### config.mk
export PLATFORM = ihp-sg13g2
export DESIGN_NAME = cpu_ctrl_seq_flat
export DESIGN_NICKNAME = d
export VERILOG_FILES = /design/src/rtl/cpu_ctrl_seq_if.sv /design/src/rtl/cpu_ctrl_seq.sv /design/src/flat_wrapper.sv
export SDC_FILE = /design/constraint.sdc
export NUM_CORES = 1
export LEC_CHECK = 0
export BUFFER_PORTS_ARGS = -buffer_cell sg13g2_buf_1
export CAP_MARGIN = 20
export CORE_MARGIN = 18
export CORE_UTILIZATION = 53
export DETAILED_ROUTE_END_ITERATION = 12
export GPL_TIMING_DRIVEN = 0
export PLACE_DENSITY = 0.78
export SLEW_MARGIN = 20
export SYNTH_ARGS = -nofsm -noshare
export SYNTH_HDL_FRONTEND = slang
export SYNTH_SLANG_ARGS = --single-unit
### constraint.sdc
create_clock -name clk -period 1.9 [get_ports clk]
set_input_delay 0.285 -clock clk [delete_from_list [all_inputs] [get_ports clk]]
set_output_delay 0.285 -clock clk [all_outputs]
set_load 0.05 [all_outputs]
### src/rtl/cpu_ctrl_seq_if.sv
// rtl/cpu_ctrl_seq_if.sv - instruction-memory and register-file bus of the CPU sequencer
//
// Purpose: bundles the two buses driven by cpu_ctrl_seq.
//   imem_req  : sequencer -> memory, request held until imem_ack
//   imem_addr : sequencer -> memory, fetch address
//   imem_ack  : memory -> sequencer, data valid this cycle
//   imem_data : memory -> sequencer, instruction/operand byte
//   reg_write : sequencer -> register file, one-cycle write strobe
//   reg_read  : sequencer -> register file, read enable
//   reg_addr  : sequencer -> register file, address {4'h0, IR[3:0]}
//   reg_wdata : sequencer -> register file, write data (ACC)
//   reg_rdata : register file -> sequencer, combinational read data
// Modports: master = sequencer side, slave = memory/register-file side.

interface cpu_ctrl_seq_if;
  logic       imem_req;
  logic [7:0] imem_addr;
  logic       imem_ack;
  logic [7:0] imem_data;
  logic       reg_write;
  logic       reg_read;
  logic [7:0] reg_addr;
  logic [7:0] reg_wdata;
  logic [7:0] reg_rdata;

  modport master (
    output imem_req,
    output imem_addr,
    input  imem_ack,
    input  imem_data,
    output reg_write,
    output reg_read,
    output reg_addr,
    output reg_wdata,
    input  reg_rdata
  );

  modport slave (
    input  imem_req,
    input  imem_addr,
    output imem_ack,
    output imem_data,
    input  reg_write,
    input  reg_read,
    input  reg_addr,
    input  reg_wdata,
    output reg_rdata
  );
endinterface

### src/rtl/cpu_ctrl_seq.sv
// rtl/cpu_ctrl_seq.sv - fetch/decode/execute sequencer for the 8-bit CPU
//
// Purpose: fetches 8-bit instructions over a req/ack handshake, holds PC, IR,
// ACC and the Z flag, and drives the 16x8 general register file.
// Instruction format: IR[7:4] opcode, IR[3:0] register index.
//
// Ports:
//   clk    : system clock, rising edge
//   rst    : asynchronous active-high reset
//   bus    : cpu_ctrl_seq_if.master (instruction memory + register file)
//   acc    : accumulator
//   zero   : Z flag, set when the last ACC write was 8'h00
//   carry  : C flag (only when CPU_CTRL_CARRY_EN is defined)
//   halted : high in HALT state
//
// Optional feature macro: CPU_CTRL_CARRY_EN adds the C flag, the carry port
// and the ADC (opcode C) / SBC (opcode D) instructions. Without it opcodes
// C and D decode as NOP.
//
// All outputs come from registers updated alongside the state, so no input
// reaches an output combinationally.

module cpu_ctrl_seq #(
  parameter logic [7:0] RESET_PC = 8'h00
) (
  input  logic             clk,
  input  logic             rst,
  cpu_ctrl_seq_if.master   bus,
  output logic [7:0]       acc,
  output logic             zero,
`ifdef CPU_CTRL_CARRY_EN
  output logic             carry,
`endif
  output logic             halted
);

  localparam logic [3:0] OP_NOP = 4'h0;
  localparam logic [3:0] OP_LDA = 4'h1;
  localparam logic [3:0] OP_STA = 4'h2;
  localparam logic [3:0] OP_ADD = 4'h3;
  localparam logic [3:0] OP_SUB = 4'h4;
  localparam logic [3:0] OP_AND = 4'h5;
  localparam logic [3:0] OP_OR  = 4'h6;
  localparam logic [3:0] OP_XOR = 4'h7;
  localparam logic [3:0] OP_NOT = 4'h8;
  localparam logic [3:0] OP_LDI = 4'h9;
  localparam logic [3:0] OP_JMP = 4'hA;
  localparam logic [3:0] OP_JZ  = 4'hB;
`ifdef CPU_CTRL_CARRY_EN
  localparam logic [3:0] OP_ADC = 4'hC;
  localparam logic [3:0] OP_SBC = 4'hD;
`endif
  localparam logic [3:0] OP_HLT = 4'hF;

  typedef enum logic [2:0] {
    ST_FETCH,
    ST_DECODE,
    ST_READ,
    ST_WRITE,
    ST_IMM,
    ST_HALT
  } state_t;

  state_t     state_q;
  logic [7:0] pc_q;
  logic [7:0] ir_q;
  logic [7:0] acc_q;
  logic       z_q;
  logic       imem_req_q;
  logic       reg_read_q;
  logic       reg_write_q;
  logic       halted_q;
  logic [3:0] opcode;
  logic [7:0] alu_res;
`ifdef CPU_CTRL_CARRY_EN
  logic       c_q;
  logic       alu_c;
`endif

  assign opcode = ir_q[7:4];

  // ALU result for the READ state; reg_rdata is only meaningful there.
`ifdef CPU_CTRL_CARRY_EN
  // 9-bit arithmetic: bit 8 is carry-out for additions and borrow for
  // subtractions. Non-arithmetic ops leave C untouched.
  always_comb begin
    alu_c   = c_q;
    alu_res = acc_q;
    case (opcode)
      OP_LDA: alu_res = bus.reg_rdata;
      OP_ADD: {alu_c, alu_res} = {1'b0, acc_q} + {1'b0, bus.reg_rdata};
      OP_SUB: {alu_c, alu_res} = {1'b0, acc_q} - {1'b0, bus.reg_rdata};
      OP_AND: alu_res = acc_q & bus.reg_rdata;
      OP_OR:  alu_res = acc_q | bus.reg_rdata;
      OP_XOR: alu_res = acc_q ^ bus.reg_rdata;
      OP_ADC: {alu_c, alu_res} = {1'b0, acc_q} + {1'b0, bus.reg_rdata} + {8'h00, c_q};
      OP_SBC: {alu_c, alu_res} = {1'b0, acc_q} - {1'b0, bus.reg_rdata} - {8'h00, c_q};
      default: alu_res = acc_q;
    endcase
  end
`else
  always_comb begin
    alu_res = acc_q;
    case (opcode)
      OP_LDA: alu_res = bus.reg_rdata;
      OP_ADD: alu_res = acc_q + bus.reg_rdata;
      OP_SUB: alu_res = acc_q - bus.reg_rdata;
      OP_AND: alu_res = acc_q & bus.reg_rdata;
      OP_OR:  alu_res = acc_q | bus.reg_rdata;
      OP_XOR: alu_res = acc_q ^ bus.reg_rdata;
      default: alu_res = acc_q;
    endcase
  end
`endif

  // Strobes are registered with the state: each one is set on the edge
  // that enters the state it belongs to and cleared on the edge that
  // leaves it. Reset lands in FETCH, so the request is already up.
  always_ff @(posedge clk or posedge rst) begin
    if (rst) begin
      state_q     <= ST_FETCH;
      pc_q        <= RESET_PC;
      ir_q        <= 8'h00;
      acc_q       <= 8'h00;
      z_q         <= 1'b1;
      imem_req_q  <= 1'b1;
      reg_read_q  <= 1'b0;
      reg_write_q <= 1'b0;
      halted_q    <= 1'b0;
`ifdef CPU_CTRL_CARRY_EN
      c_q         <= 1'b0;
`endif
    end else begin
      case (state_q)
        ST_FETCH: begin
          if (bus.imem_ack) begin
            ir_q       <= bus.imem_data;
            pc_q       <= pc_q + 8'd1;
            imem_req_q <= 1'b0;
            state_q    <= ST_DECODE;
          end
        end

        ST_DECODE: begin
          case (opcode)
            OP_LDA, OP_ADD, OP_SUB, OP_AND, OP_OR, OP_XOR: begin
              reg_read_q <= 1'b1;
              state_q    <= ST_READ;
            end
`ifdef CPU_CTRL_CARRY_EN
            OP_ADC, OP_SBC: begin
              reg_read_q <= 1'b1;
              state_q    <= ST_READ;
            end
`endif
            OP_STA: begin
              reg_write_q <= 1'b1;
              state_q     <= ST_WRITE;
            end
            OP_NOT: begin
              acc_q      <= ~acc_q;
              z_q        <= (acc_q == 8'hFF);
              imem_req_q <= 1'b1;
              state_q    <= ST_FETCH;
            end
            OP_LDI, OP_JMP, OP_JZ: begin
              imem_req_q <= 1'b1;
              state_q    <= ST_IMM;
            end
            OP_HLT: begin
              halted_q <= 1'b1;
              state_q  <= ST_HALT;
            end
            default: begin
              // NOP and the unassigned opcodes
              imem_req_q <= 1'b1;
              state_q    <= ST_FETCH;
            end
          endcase
        end

        ST_READ: begin
          acc_q      <= alu_res;
          z_q        <= (alu_res == 8'h00);
`ifdef CPU_CTRL_CARRY_EN
          c_q        <= alu_c;
`endif
          reg_read_q <= 1'b0;
          imem_req_q <= 1'b1;
          state_q    <= ST_FETCH;
        end

        ST_WRITE: begin
          reg_write_q <= 1'b0;
          imem_req_q  <= 1'b1;
          state_q     <= ST_FETCH;
        end

        ST_IMM: begin
          // Request stays high: the next state is FETCH.
          if (bus.imem_ack) begin
            case (opcode)
              OP_LDI: begin
                acc_q <= bus.imem_data;
                z_q   <= (bus.imem_data == 8'h00);
                pc_q  <= pc_q + 8'd1;
              end
              OP_JMP: pc_q <= bus.imem_data;
              OP_JZ:  pc_q <= z_q ? bus.imem_data : pc_q + 8'd1;
              default: pc_q <= pc_q + 8'd1;
            endcase
            state_q <= ST_FETCH;
          end
        end

        ST_HALT: begin
          // Only reset leaves HALT.
          state_q <= ST_HALT;
        end

        default: begin
          imem_req_q  <= 1'b1;
          reg_read_q  <= 1'b0;
          reg_write_q <= 1'b0;
          halted_q    <= 1'b0;
          state_q     <= ST_FETCH;
        end
      endcase
    end
  end

  assign bus.imem_req  = imem_req_q;
  assign bus.imem_addr = pc_q;
  assign bus.reg_write = reg_write_q;
  assign bus.reg_read  = reg_read_q;
  assign bus.reg_addr  = {4'h0, ir_q[3:0]};
  assign bus.reg_wdata = acc_q;

  assign acc    = acc_q;
  assign zero   = z_q;
  assign halted = halted_q;
`ifdef CPU_CTRL_CARRY_EN
  assign carry  = c_q;
`endif

endmodule

### src/flat_wrapper.sv
// flat-port wrapper written by rule: the top's interface ports become plain ports
module cpu_ctrl_seq_flat 
#(
  parameter logic [7:0] RESET_PC = 8'h00
)
  (clk, rst, acc, zero, halted, bus_imem_req, bus_imem_addr, bus_imem_ack, bus_imem_data, bus_reg_write, bus_reg_read, bus_reg_addr, bus_reg_wdata, bus_reg_rdata);
  cpu_ctrl_seq_if bus_i ();
  input  logic clk;
  input  logic rst;
  output logic [7:0] acc;
  output logic zero;
  output logic halted;
  output wire logic [$bits(bus_i.imem_req)-1:0] bus_imem_req;
  output wire logic [$bits(bus_i.imem_addr)-1:0] bus_imem_addr;
  input wire logic [$bits(bus_i.imem_ack)-1:0] bus_imem_ack;
  input wire logic [$bits(bus_i.imem_data)-1:0] bus_imem_data;
  output wire logic [$bits(bus_i.reg_write)-1:0] bus_reg_write;
  output wire logic [$bits(bus_i.reg_read)-1:0] bus_reg_read;
  output wire logic [$bits(bus_i.reg_addr)-1:0] bus_reg_addr;
  output wire logic [$bits(bus_i.reg_wdata)-1:0] bus_reg_wdata;
  input wire logic [$bits(bus_i.reg_rdata)-1:0] bus_reg_rdata;
  assign bus_imem_req = bus_i.imem_req;
  assign bus_imem_addr = bus_i.imem_addr;
  assign bus_i.imem_ack = bus_imem_ack;
  assign bus_i.imem_data = bus_imem_data;
  assign bus_reg_write = bus_i.reg_write;
  assign bus_reg_read = bus_i.reg_read;
  assign bus_reg_addr = bus_i.reg_addr;
  assign bus_reg_wdata = bus_i.reg_wdata;
  assign bus_i.reg_rdata = bus_reg_rdata;
  cpu_ctrl_seq #(.RESET_PC(RESET_PC)) u_core (.clk(clk), .rst(rst), .bus(bus_i), .acc(acc), .zero(zero), .halted(halted));
endmodule
# --- After elaboration in Yosys (flattened, before gate mapping) ---
# Cells that the tools add are included.
word_totals:
  input_bits: 19
  rom_bits: 0
  wordCells: 93
  ram_bits: 0
  latchBits: 0
  reg_bits: 32
  mem_count: 0
  output_inout_bits: 37
op_classes:
  add_sub_neg: 3
  n_mux: 27
  multipliers: 0
  n_bitwise: 8
  n_reduce_logical: 20
  n_shift: 0
  eq_ne: 26
  order_cmp: 0
  div_mod_pow: 0
op_table:
  columns: ["cell", "count"]
  rows:
  - ["$mux 8", 6]
  - ["$pmux 8 s6", 1]
  - ["$pmux 8 s2", 2]
  - ["$pmux 3 s4", 2]
  - ["$pmux 8 s3", 1]
  - ["$eq 4x4->1 const B", 5]
  - ["$eq 4x3->1 const B", 4]
  - ["$logic_not 8->1", 2]
  - ["$reduce_and 2->1", 5]
  - ["$add 8x1->8 const B", 1]
  - ["$add 8x8->8", 1]
  - ["$and 8x8->8", 1]
  - ["$eq 4x2->1 const B", 2]
  - ["$eq 8x8->1 const B", 1]
  - ["$mux 1", 8]
  - ["$ne 2x1->1 const B", 4]
  - ["$ne 2x2->1 const B", 4]
  - ["$not 8->8", 1]
  - ["$or 8x8->8", 1]
  - ["$reduce_or 4->1", 2]
  - ["$reduce_or 8->1", 1]
  - ["$sub 8x8->8", 1]
  - ["$xor 8x8->8", 1]
  - ["$eq 3x2->1 const B", 2]
  - ["16 further kinds", 25]

# --- Depth between registers and ports, before layout ---
# Gate-level depths: netlist of the first run.
depth:
  word_depth: 5
  depth_mapped: 16
  ltp_nobuf: 11

# --- Worst setup path before layout of the first run ---
# OpenSTA, ideal clock, no wires.
synth_path:
  path_kind: "flip-flop to flip-flop"
  start: "register u_core.acc_q[1] (netlist: u_core.acc[1])"
  end: "register u_core.z_q (netlist: u_core.zero)"
  period_less_slack_ps: 1917
  t_arrival_ps: 1772
  n_path_buf: 2
  setup_time_ps: 144
  setup_slack_ps: -17
  path_stages_with_launch: 14
  required_ps: 1756
  cell_sequence: "dfrbpq_1 buf_2 or2_1 a21oi_1 o21ai_1 o21ai_1 a22oi_1 or3_1 buf_4 a221oi_1 xnor2_1 o21ai_1 nor4_2 a221oi_1"
synth_between:
  elab_chain_len: 4
  elab_cells_between_ends: 10
  cone_classes: "add/sub (2); eq/ne (1); mux (3); bitwise (3); reduce/logical (1)"
synth_lines:
  columns: ["element", "line", "rtl"]
  rows:
  - ["start: declaration", "cpu_ctrl_seq.sv:67", "logic [7:0] acc_q;"]
  - ["start signal: assignment", "cpu_ctrl_seq.sv:161", "acc_q <= ~acc_q;"]
  - ["start signal: assignment", "cpu_ctrl_seq.sv:183", "acc_q <= alu_res;"]
  - ["start signal: assignment", "cpu_ctrl_seq.sv:204", "acc_q <= bus.imem_data;"]
  - ["$sub 8x8->8 (tied with other cells)", "cpu_ctrl_seq.sv:107", "OP_SUB: alu_res = acc_q - bus.reg_rdata;"]
  - ["$pmux 8 s6", "cpu_ctrl_seq.sv:104", "case (opcode)"]
  - ["$logic_not 8->1", "cpu_ctrl_seq.sv:184", "z_q <= (alu_res == 8'h00);"]
  - ["$pmux 1 s3 (*)", "cpu_ctrl_seq.sv:134", "case (state_q)"]
  - ["end signal: assignment", "cpu_ctrl_seq.sv:162", "z_q <= (acc_q == 8'hFF);"]
  - ["end signal: assignment", "cpu_ctrl_seq.sv:184", null]
  - ["end signal: assignment", "cpu_ctrl_seq.sv:205", "z_q <= (bus.imem_data == 8'h00);"]
  - ["end: declaration", "cpu_ctrl_seq.sv:68", "logic z_q;"]
# Mark *: on every way between the ends. The rest lies on a longest branch, timed or not. The select of a mux whose other input is x is not followed.
# A chain may end at the register's enable or synchronous reset.

# --- Final worst setup path of the first run ---
layout_path:
  start: "input bus_reg_rdata[1]"
  end: "register u_core.z_q (netlist: u_core.zero)"
layout_between:
  elab_chain_len: 4
  elab_cells_between_ends: 8
  cone_classes: "add/sub (2); mux (2); bitwise (3); reduce/logical (1)"
layout_lines:
  columns: ["element", "line", "rtl"]
  rows:
  - ["start: declaration", "flat_wrapper.sv:21", "input wire logic [$bits(bus_i.reg_rdata)-1:0] bus_reg_rdata;"]
  - ["$sub 8x8->8 (tied with other cells)", "cpu_ctrl_seq.sv:107", null]
  - ["$pmux 8 s6 (*)", "cpu_ctrl_seq.sv:104", null]
  - ["$logic_not 8->1 (*)", "cpu_ctrl_seq.sv:184", null]
  - ["$pmux 1 s3 (*)", "cpu_ctrl_seq.sv:134", null]
# Mark *: on every way between the ends. The rest lies on a longest branch, timed or not.

==> results.ini, run 1 <==
[status]
run_status=finished, violations left
failed_checks=negative setup slack

[routing]
drtPass1Iterations=5
wl_metal2_um=6570
drcViolationCount=0
top_layer=Metal4
wl_metal3_um=5630
wl_per_cell_um=24.0
ant_nets=0
wl_metal4_um=1090
route.vias.total=3561
drt-total-wl_um=13300
avgViaCountPerCell=6.43
first_iter_violations=362

[grt]
grt_pass1_wl_um=21300
gr-usage-all-layers_pct=9.56
gr-total-overflow=0
antenna_found_initial=0
first_global_vias=3326
grt_max_degree=9

[layout]
areaGrowthSynthToFinish_pct=18.1
drive_above_1_share_pct=8.48
fin_nets=568
n_antenna_cell=0

[die]
die_area_sq_mm=0.0191
initial_utilization_pct=55.3
coreArea_sq_mm=0.0100
die_w_um=138
rows=26
taps=0
die_h_um=138
pin_count=56

[power_and_ir_drop]
leakage_uw=0.246
p_int_uw=1160
fin_total_pwr_uw=1410
power_frac_clock_pct=26.8
switchingPower_uw=250
seqPwrFrac_pct=63.2
sw_frac_of_total_pct=17.7
powerDensity_mw_per_mm2=217
ir_drop_mv=2.09
comb_power_share_pct=10.1

[synthesis]
synth_top_flop_cell=dfrbpq_1
synthTopCellsByCount=buf_1, o21ai_1, a21oi_1
yosys_register_bits=32
synth_top_cell_by_area=dfrbpq_1
synth_cell_types=36
yosys-top-cells-area=dfrbpq_1, o21ai_1, buf_1
synth.top_cell.area_share_pct=28.4
syn-instance-count=436
syn_avg_cell_area_sq_um=12.7
yosysWarnings=1
seq_area_frac_synth_pct=28.4
syn_area_sq_mm=0.00553
yosysMostFrequentCell=buf_1

[place]
gp_congestion=0.519
port_buffers=48
place_ws_ps=-514
dp_hpwl_um=10600

[cts]
cts_tree=done
ctsHtreeMaxLevel=3
cts_buffer_depth=2
clk_latency_ps=220
clk_pin_slew_ps=40
cts_sinks=32
cts_root_buf=buf_4
cts-buffers-inserted=9

[worst_setup_path]
cp-end-kind=flip-flop
cp-start-kind=input pin
worstPathArrival_ps=2130
critical_path_class=in2reg
crit_required_ps=1990
reg2reg_setup_slack_ps=-110
cp_max_fo=8

[timing]
period_share_pct=107
tightest_slew_ps=340
drv_fanout=0
setup_viol_count_final=4
postLayoutSetupSlackWorst_ps=-136
clock_skew_ps=6.39
fin_crit_ps=2040
slew_headroom_pct=86.5
final-hold-violation-count=0
holdWs_ps=295
rsz0062_at_grt=yes
tns_ps=-359
maxSlewViolCount=0
max_clock_freq_ghz=0.491

[hold_path]
min_path_type=reg2reg

[flow_run]
cap_violations=0

logic make-up after synthesis:
group	Yosys count	synth area share, %
AND/OR/NAND/NOR	157	25.6
AO/OA/AOI/OAI	133	25.0
buffers and inverters	83	12.2
flip-flops	32	28.4
XOR/XNOR	18	4.73
multiplexers	12	3.94
other	1	0.131
worst max-delay path, stage by stage:
cell and delay, ps:
buf_1 90, buf_2 110, buf_4 120, nor2_1 40
a22oi_1 110, xnor2_1 120, buf_2 110, buf_8 80
buf_1 70, nand2_2 50, o21ai_1 80, or3_1 140
o21ai_1 60, a221oi_1 220, or4_1 170, and4_1 190
a221oi_1 80
cell usage in the layout (no fill, tap or decap), types with 7 or more instances in the layout:
cell	Yosys	layout
buf_1	50	150
o21ai_1	43	43
a21oi_1	39	38
nor2_1	34	33
dfrbpq_1	32	27
nand2_1	27	24
a22oi_1	21	21
inv_1	19	19
nand3_1	19	19
a221oi_1	16	16
xnor2_1	14	14
nand2b_1	13	13
and2_1	13	13
a21o_1	13	13
mux2_1	12	12
buf_2	8	11
buf_4	3	11
nor3_1	10	9
nor2b_1	8	8
nand4_1	7	7
buf_8	2	7
flip-flops by register name, summed over array words and instances (netlist names):
signal,flops
u_core.state_q,3
u_core.bus.imem_req,1
u_core.acc,8
u_core.bus.reg_read,1
u_core.ir_q,8
u_core.halted,1
u_core.zero,1
u_core.bus.imem_addr,8
u_core.bus.reg_write,1
layout make-up:
class | count | area [sq um]
clock buffers | 16 | 181
repair buffers | 104 | 851
plain buffers | 59 | 481
multi-input cells | 320 | 3310
tie cells | 4 | 29.0
fillers | 547 | 3470
inverters | 19 | 103
flip-flops and latches | 32 | 1580
metrics by stage:
| stage | util, % | area, sq um | std cells |
|---|---|---|---|
| global route | 65.3 | 6530 | 554 |
| finish | 65.3 | 6530 | 554 |
| floorplan | - | 5550 | 439 |
| global placement | 59.0 | 5900 | 487 |
| CTS | 64.9 | 6490 | 548 |
| detailed placement | 61.7 | 6170 | 524 |
final timing paths:
| check | startpoint | end | cells past startpoint |
|---|---|---|---|
| max | bus_reg_rdata[1] | u_core.zero | 17 |
| min | u_core.bus.imem_req | u_core.bus.imem_req | 2 |
| max reg2reg | u_core.ir_q[6] | u_core.zero | 15 |
| min reg2reg | u_core.bus.imem_req | u_core.bus.imem_req | 2 |
| max in group asynchronous | rst | u_core.ir_q[1] | 5 |
| min in group asynchronous | rst | u_core.ir_q[6] | 3 |
timing repair:
action	4_1_cts	5_1_grt
hold buffers	0	0
gates resized for setup	10	13
pin swaps	15	22
endpoints found under the setup margin	6	6
setup buffers	10	10
gates cloned	0	0
metal layers:
layer   up-vias  track usage [%]
Metal1     1766                -
Metal2     1591             25.7
Metal3      204             13.7
Metal4        0            0.511
Metal5        -                0
power groups by stage:
stage / Sequential [uW] / Clock (uW) / Combinational [uW]
finish: 894 / 379 / 142
global route: 893 / 416 / 154
global placement: 904 / 0 / 111
CTS: 893 / 385 / 134
detailed placement: 903 / 0 / 120
floorplan: 906 / 0 / 78.2
No activity file was read; power rests on OpenSTA's default activity.
==> run 2, diff against run 1 <==
--- a/config.mk
+++ b/config.mk
@@ -5,13 +5,17 @@
 export SDC_FILE = /design/constraint.sdc
 export NUM_CORES = 1
 export LEC_CHECK = 0
+export ABC_AREA = 1
 export BUFFER_PORTS_ARGS = -buffer_cell sg13g2_buf_1
 export CAP_MARGIN = 20
+export CELL_PAD_IN_SITES_DETAIL_PLACEMENT = 0
+export CELL_PAD_IN_SITES_GLOBAL_PLACEMENT = 2
 export CORE_MARGIN = 18
-export CORE_UTILIZATION = 53
+export CORE_UTILIZATION = 30
 export DETAILED_ROUTE_END_ITERATION = 12
 export GPL_TIMING_DRIVEN = 0
 export PLACE_DENSITY = 0.78
+export SETUP_SLACK_MARGIN = 0.15
 export SLEW_MARGIN = 20
 export SYNTH_ARGS = -nofsm -noshare
 export SYNTH_HDL_FRONTEND = slang
==> run 2 against run 1 <==
Compared with the run above: the run now ends clean; power rose to 2.9 times the previous value; die area up 29%; sequential share of layout area up 6.1 points; fmax up 13%; critical path depth up 1; worst setup slack better by 230 ps; clock power down 13%; area after synthesis down 21%; design area down 20%; highest routed layer is now Metal5.
==> results.ini, run 2 <==
[status]
run_status=complete, no violations

[die]
coreArea_sq_mm=0.0141
taps=0
die_w_um=157
die_area_sq_mm=0.0246
rows=31
pin_count=56
initial_utilization_pct=31.0
die_h_um=157

[cts]
cts_buffer_depth=2
cts-buffers-inserted=9
cts_root_buf=buf_4
cts_hold_buf=0
ctsHtreeMaxLevel=3
clk_pin_slew_ps=40
cts_tree=done
cts_sinks=32
clk_latency_ps=230

[synthesis]
yosys-top-cells-area=dfrbpq_1, nand2_1, inv_1
yosysWarnings=1
yosys_register_bits=32
synth.top_cell.area_share_pct=35.8
syn_avg_cell_area_sq_um=12.2
seq_area_frac_synth_pct=35.8
synth_top_cell_by_area=dfrbpq_1
syn_area_sq_mm=0.00437
synth_top_flop_cell=dfrbpq_1
syn-instance-count=359
synthTopCellsByCount=inv_1, nand2_1, a21oi_1, o21ai_1, dfrbpq_1
synth_cell_types=27
yosysMostFrequentCell=inv_1

[timing]
slew_headroom_pct=81.5
tightest_slew_ps=464
final-hold-violation-count=0
rsz0062_at_grt=yes
fin_crit_ps=1810
setup_viol_count_final=0
drv_fanout=0
holdWs_ps=271
max_clock_freq_ghz=0.554
maxSlewViolCount=0
clock_skew_ps=4.70
period_share_pct=95.1

[layout]
fin_area_sq_mm=0.00520
drive_above_1_share_pct=10.1
mostFrequentLayoutCell=buf_1
areaGrowthSynthToFinish_pct=18.9
fin_util_pct=36.8
fin_cells=456
layout_common_cells=buf_1, inv_1, nand2_1
multi_input_area_sq_mm=0.00236
final-seq-area_sq_mm=0.00157
n_fill_cell=991
n_antenna_cell=0
fin_nets=477

[worst_setup_path]
crit_required_ps=2010
cp_max_fo=6
r2r_end=u_core.zero
critical_path_class=reg2reg
cp-start-kind=flip-flop
timing.rr.start=u_core.ir_q[6]
worstPathArrival_ps=1910
ff2ff_path_depth=18
reg2reg_setup_slack_ps=90
cp-end-kind=flip-flop

[grt]
grt_pass1_wl_um=17500
antenna_found_initial=0
gr-total-overflow=0
gr-usage-all-layers_pct=6.39
grt_max_degree=9
first_global_vias=2700

[hold_path]
hp-start=bus_imem_data[0]
holdPathEnd=u_core.bus.imem_addr[0]
hold_depth=3
min_path_type=in2reg

[place]
port_buffers=51
placed_cells=423
placed_area_sq_mm=0.00484
gp_congestion=0.482
dp_hpwl_um=8700

[flow_run]
cap_violations=0

[power_and_ir_drop]
p_int_uw=2200
comb_power_share_pct=55.0
ir_drop_mv=7.89
sw_frac_of_total_pct=46.8
power_frac_clock_pct=7.9
seqPwrFrac_pct=37.1
switchingPower_uw=1930
powerDensity_mw_per_mm2=795
leakage_uw=0.564

[routing]
drtPass1Iterations=4
wl_per_cell_um=24.4
drt-total-wl_um=11100
first_iter_violations=162
route.vias.total=2646
ant_nets=0
drcViolationCount=0
avgViaCountPerCell=5.80

[run 2: cell types whose count changed after synthesis, sizes merged, moves of 10 or more]
cell   before  now
buf        64   19
inv        19   62
nand2      29   64
and2       13    1
mux2       12    1
a21o       13    3
nor2       35   25
[run 2: through the flow]
step	total power [uW]	setup slack, ps	TNS [ps]
after detailed placement	3680	-82.8	-107
after floorplan	3120	292	0
after global placement	3650	-97.6	-124
after CTS	4100	78.0	0
after global routing	4460	-80.4	-105
final	4140	94.0	0
[run 2: how the worst max path moves through the flow]
stage / startpoint / to / slack [ps] / depth (start not counted)
detailed placement: bus_reg_rdata[0] / u_core.zero / -80 / 17
global placement: bus_reg_rdata[0] / u_core.zero / -100 / 17
finish: u_core.ir_q[6] / u_core.zero / 90 / 18
floorplan: bus_reg_rdata[2] / u_core.zero / 290 / 16
CTS: u_core.ir_q[6] / u_core.zero / 80 / 18
global route: u_core.ir_q[6] / u_core.zero / -80 / 18
[run 2: cell families (layout without fill, tap and decap cells)]
| group | Yosys count | after routing | share of synthesized area [%] |
|---|---|---|---|
| xor+xnor | 12 | 12 | 3.98 |
| other cells | 1 | 4 | 0.166 |
| compound gates | 108 | 108 | 25.1 |
| flops | 32 | 32 | 35.8 |
| mux | 1 | 1 | 0.415 |
| simple gates | 124 | 124 | 23.6 |
| buf+inv | 81 | 175 | 10.9 |
[run 2: layout make-up]
cell class,count,share of cell area (%)
plain buffers,19,2.65
clock buffers,9,2.51
inverters,62,6.59
multi-input cells,245,45.4
flip-flops and latches,32,30.3
tie cells,4,0.558
repair buffers,85,12.0
[run 2: repair_timing]
item                                    CTS  global route
pin swaps                                 9            10
endpoints found under the setup margin    6             8
setup buffers                            13            11
gates resized for setup                   9             9
[run 2: power groups by stage]
stage               clock network [uW]  registers, uW  logic, uW
finish                             328           1530       2270
global route                       366           1570       2520
CTS                                339           1540       2210
detailed placement                   0           1550       2130
global placement                     0           1540       2110
floorplan                            0           1790       1330
[run 2: worst max-delay path, stage by stage, from the launching register on]
cell	delay, ps
dfrbpq_2	200
inv_2	30
nor2_2	70
nand2_2	120
buf_1	100
nand2_2	40
xnor2_1	120
xnor2_1	120
nand3_1	130
nand2_2	60
nand2_2	60
nand2_1	40
o21ai_1	100
nor2b_2	70
nand3_1	110
nor2_2	80
nand3_1	120
nand2_1	60
nand2_1	50
[run 2: metal layers]
| layer | vias to the layer above | GRT usage (%) | wire length [um] |
|---|---|---|---|
| Metal5 | - | 0 | 33 |
| Metal4 | 6 | 0 | 129 |
| Metal3 | 39 | 10.8 | 5230 |
| Metal2 | 1193 | 15.2 | 5740 |
| Metal1 | 1408 | - | - |
==> run 3, diff against run 2 <==
--- a/config.mk
+++ b/config.mk
@@ -11,10 +11,10 @@
 export CELL_PAD_IN_SITES_DETAIL_PLACEMENT = 0
 export CELL_PAD_IN_SITES_GLOBAL_PLACEMENT = 2
 export CORE_MARGIN = 18
-export CORE_UTILIZATION = 30
+export CORE_UTILIZATION = 33
 export DETAILED_ROUTE_END_ITERATION = 12
 export GPL_TIMING_DRIVEN = 0
-export PLACE_DENSITY = 0.78
+export PLACE_DENSITY = 0.81
 export SETUP_SLACK_MARGIN = 0.15
 export SLEW_MARGIN = 20
 export SYNTH_ARGS = -nofsm -noshare
==> constraint.sdc (replaced) <==
create_clock -name clk -period 1.95 [get_ports clk]
set_input_delay 0.2925 -clock clk [delete_from_list [all_inputs] [get_ports clk]]
set_output_delay 0.2925 -clock clk [all_outputs]
set_load 0.05 [all_outputs]
==> run 3 against run 2 <==
Compared with the run above: utilization is 2.4 points higher; routed wire length decreased by 0.19%; clock skew is 2.4 ps higher; via count fell by 1.3%; critical path type unchanged; register-to-register slack improved by 30 ps; worst setup slack gained 30 ps; sequential share of layout area up 0.60 points; largest power group unchanged; non-clock buffer count down 14; clock power hardly changed; critical path depth increased by 2; worst hold slack improved by 20 ps; fmax down 1.1%.
==> results.ini, run 3 (same netlist as run 2, synthesis figures left out) <==
[status]
run_status=complete, no violations

[grt]
grt_pass1_wl_um=17400
first_global_vias=2724
gr-usage-all-layers_pct=6.94
grt_max_degree=9
antenna_found_initial=0
gr-total-overflow=0

[layout]
drive_above_1_share_pct=9.95
layout_common_cells=buf_1, inv_1, nand2_1
mostFrequentLayoutCell=buf_1
n_antenna_cell=0
multi_input_area_sq_mm=0.00237
fin_area_sq_mm=0.00510
final-seq-area_sq_mm=0.00157
fin_nets=463
fin_util_pct=39.2
fin_cells=442
areaGrowthSynthToFinish_pct=16.5
n_fill_cell=906

[place]
dp_hpwl_um=8690
placed_area_sq_mm=0.00484
placed_cells=423
port_buffers=51
gp_congestion=0.536

[worst_setup_path]
worstPathArrival_ps=1930
crit_required_ps=2050
cp-end-kind=flip-flop
critical_path_class=reg2reg
ff2ff_path_depth=20
timing.rr.start=u_core.ir_q[6]
reg2reg_setup_slack_ps=120
r2r_end=u_core.acc[7]
cp_max_fo=7
cp-start-kind=flip-flop
startpoint=u_core.ir_q[6]
worstSetupEndpoint=u_core.acc[7]

[routing]
route.vias.total=2611
first_iter_violations=143
drcViolationCount=0
ant_nets=0
drt-total-wl_um=11100
drtPass1Iterations=4
wl_per_cell_um=25.1
avgViaCountPerCell=5.91

[power_and_ir_drop]
power_frac_clock_pct=8.3
ir_drop_mv=6.11
comb_power_share_pct=54.0
seqPwrFrac_pct=37.7
switchingPower_uw=1880
leakage_uw=0.500
sw_frac_of_total_pct=47.1
p_int_uw=2100
powerDensity_mw_per_mm2=781

[cts]
cts_buffer_depth=2
cts_hold_buf=0
cts-buffers-inserted=9
clk_latency_ps=230
cts_root_buf=buf_4
cts_sinks=32
clk_pin_slew_ps=40
cts_tree=done
ctsHtreeMaxLevel=3

[die]
die_w_um=151
coreArea_sq_mm=0.0130
die_h_um=151
taps=0
die_area_sq_mm=0.0228
initial_utilization_pct=33.6
rows=30
pin_count=56

[timing]
slew_headroom_pct=83.0
tightest_slew_ps=425
clock_skew_ps=7.14
drv_fanout=0
setup_viol_count_final=0
rsz0062_at_grt=yes
fin_crit_ps=1830
maxSlewViolCount=0
holdWs_ps=290
period_share_pct=93.6
final-hold-violation-count=0
max_clock_freq_ghz=0.548

[hold_path]
min_path_type=reg2reg

[flow_run]
cap_violations=0

## run 3: cell count changes in the layout (fill, tap and decap cells not counted)
cell / delta
nor2_1: +1
inv_2: -1
nor2_2: -1
a21oi_1: -2
nand2b_1: +1
inv_1: +1
a21oi_2: +2
nand2b_2: -1
nand2_1: -1
buf_2: -2
buf_1: -12
nand2_2: +1
## run 3: what timing repair did
action	CTS	global route
hold endpoints to repair	0	0
setup endpoints to repair	8	9
resized for setup	8	8
pin swaps	3	11
setup buffers	6	4
## run 3: power groups by stage
stage | registers, uW | logic, uW | clock network (uW)
3_5_place_dp | 1510 | 2070 | 0
3_3_place_gp | 1510 | 2040 | 0
4_1_cts | 1510 | 2110 | 339
6_report | 1500 | 2150 | 330
2_1_floorplan | 1750 | 1300 | 0
5_1_grt | 1540 | 2370 | 371
## run 3: cell type report
type / instances / share of cell area, %
clock buffers: 9 / 2.56
plain buffers: 19 / 2.70
repair buffers: 71 / 10.2
inverters: 62 / 6.69
tie cells: 4 / 0.569
flip-flops and latches: 32 / 30.9
multi-input cells: 245 / 46.4
## run 3: critical path, stage by stage, from the launching register on
cell,delay (ps)
dfrbpq_2,200
inv_2,40
nor2_2,80
nand2_2,160
nand3_1,120
nand3_1,130
a21oi_2,130
nand2_2,70
nand3_1,70
nand2_2,70
nand2_2,50
nand2_2,70
nand2_2,50
nand2_2,50
nand2_2,50
nand2_2,50
nand2_2,30
nand3_1,100
nand2_1,70
nand2_2,60
a21oi_2,60
## run 3: layer usage
layer | global-route usage, % | vias up | routed length, um | part of all wire (%)
Metal1 | - | 1377 | - | -
Metal2 | 16.4 | 1183 | 5740 | 52
Metal3 | 11.9 | 49 | 5080 | 46
Metal4 | 0 | 2 | 273 | 2.5
Metal5 | 0 | - | 16 | 0.14
## run 3: worst min path at each step
stage,startpoint,cells after the start,slack (ps),endpoint
finish,u_core.halted,2,290,u_core.halted
global placement,u_core.ir_q[1],2,280,u_core.ir_q[1]
global route,bus_imem_data[0],3,290,u_core.bus.imem_addr[0]
floorplan,u_core.ir_q[0],2,270,u_core.ir_q[0]
detailed placement,u_core.halted,2,280,u_core.halted
CTS,bus_imem_data[5],3,290,u_core.ir_q[5]
## run 3: through the flow
stage | TNS, ps | total power (uW) | worst slack, ps
final | 0 | 3980 | 124
after global routing | -88.1 | 4290 | -48.1
after CTS | 0 | 3960 | 153
after detailed placement | -24.9 | 3590 | -19.7
after global placement | -43.6 | 3550 | -41.3
after floorplan | 0 | 3040 | 334
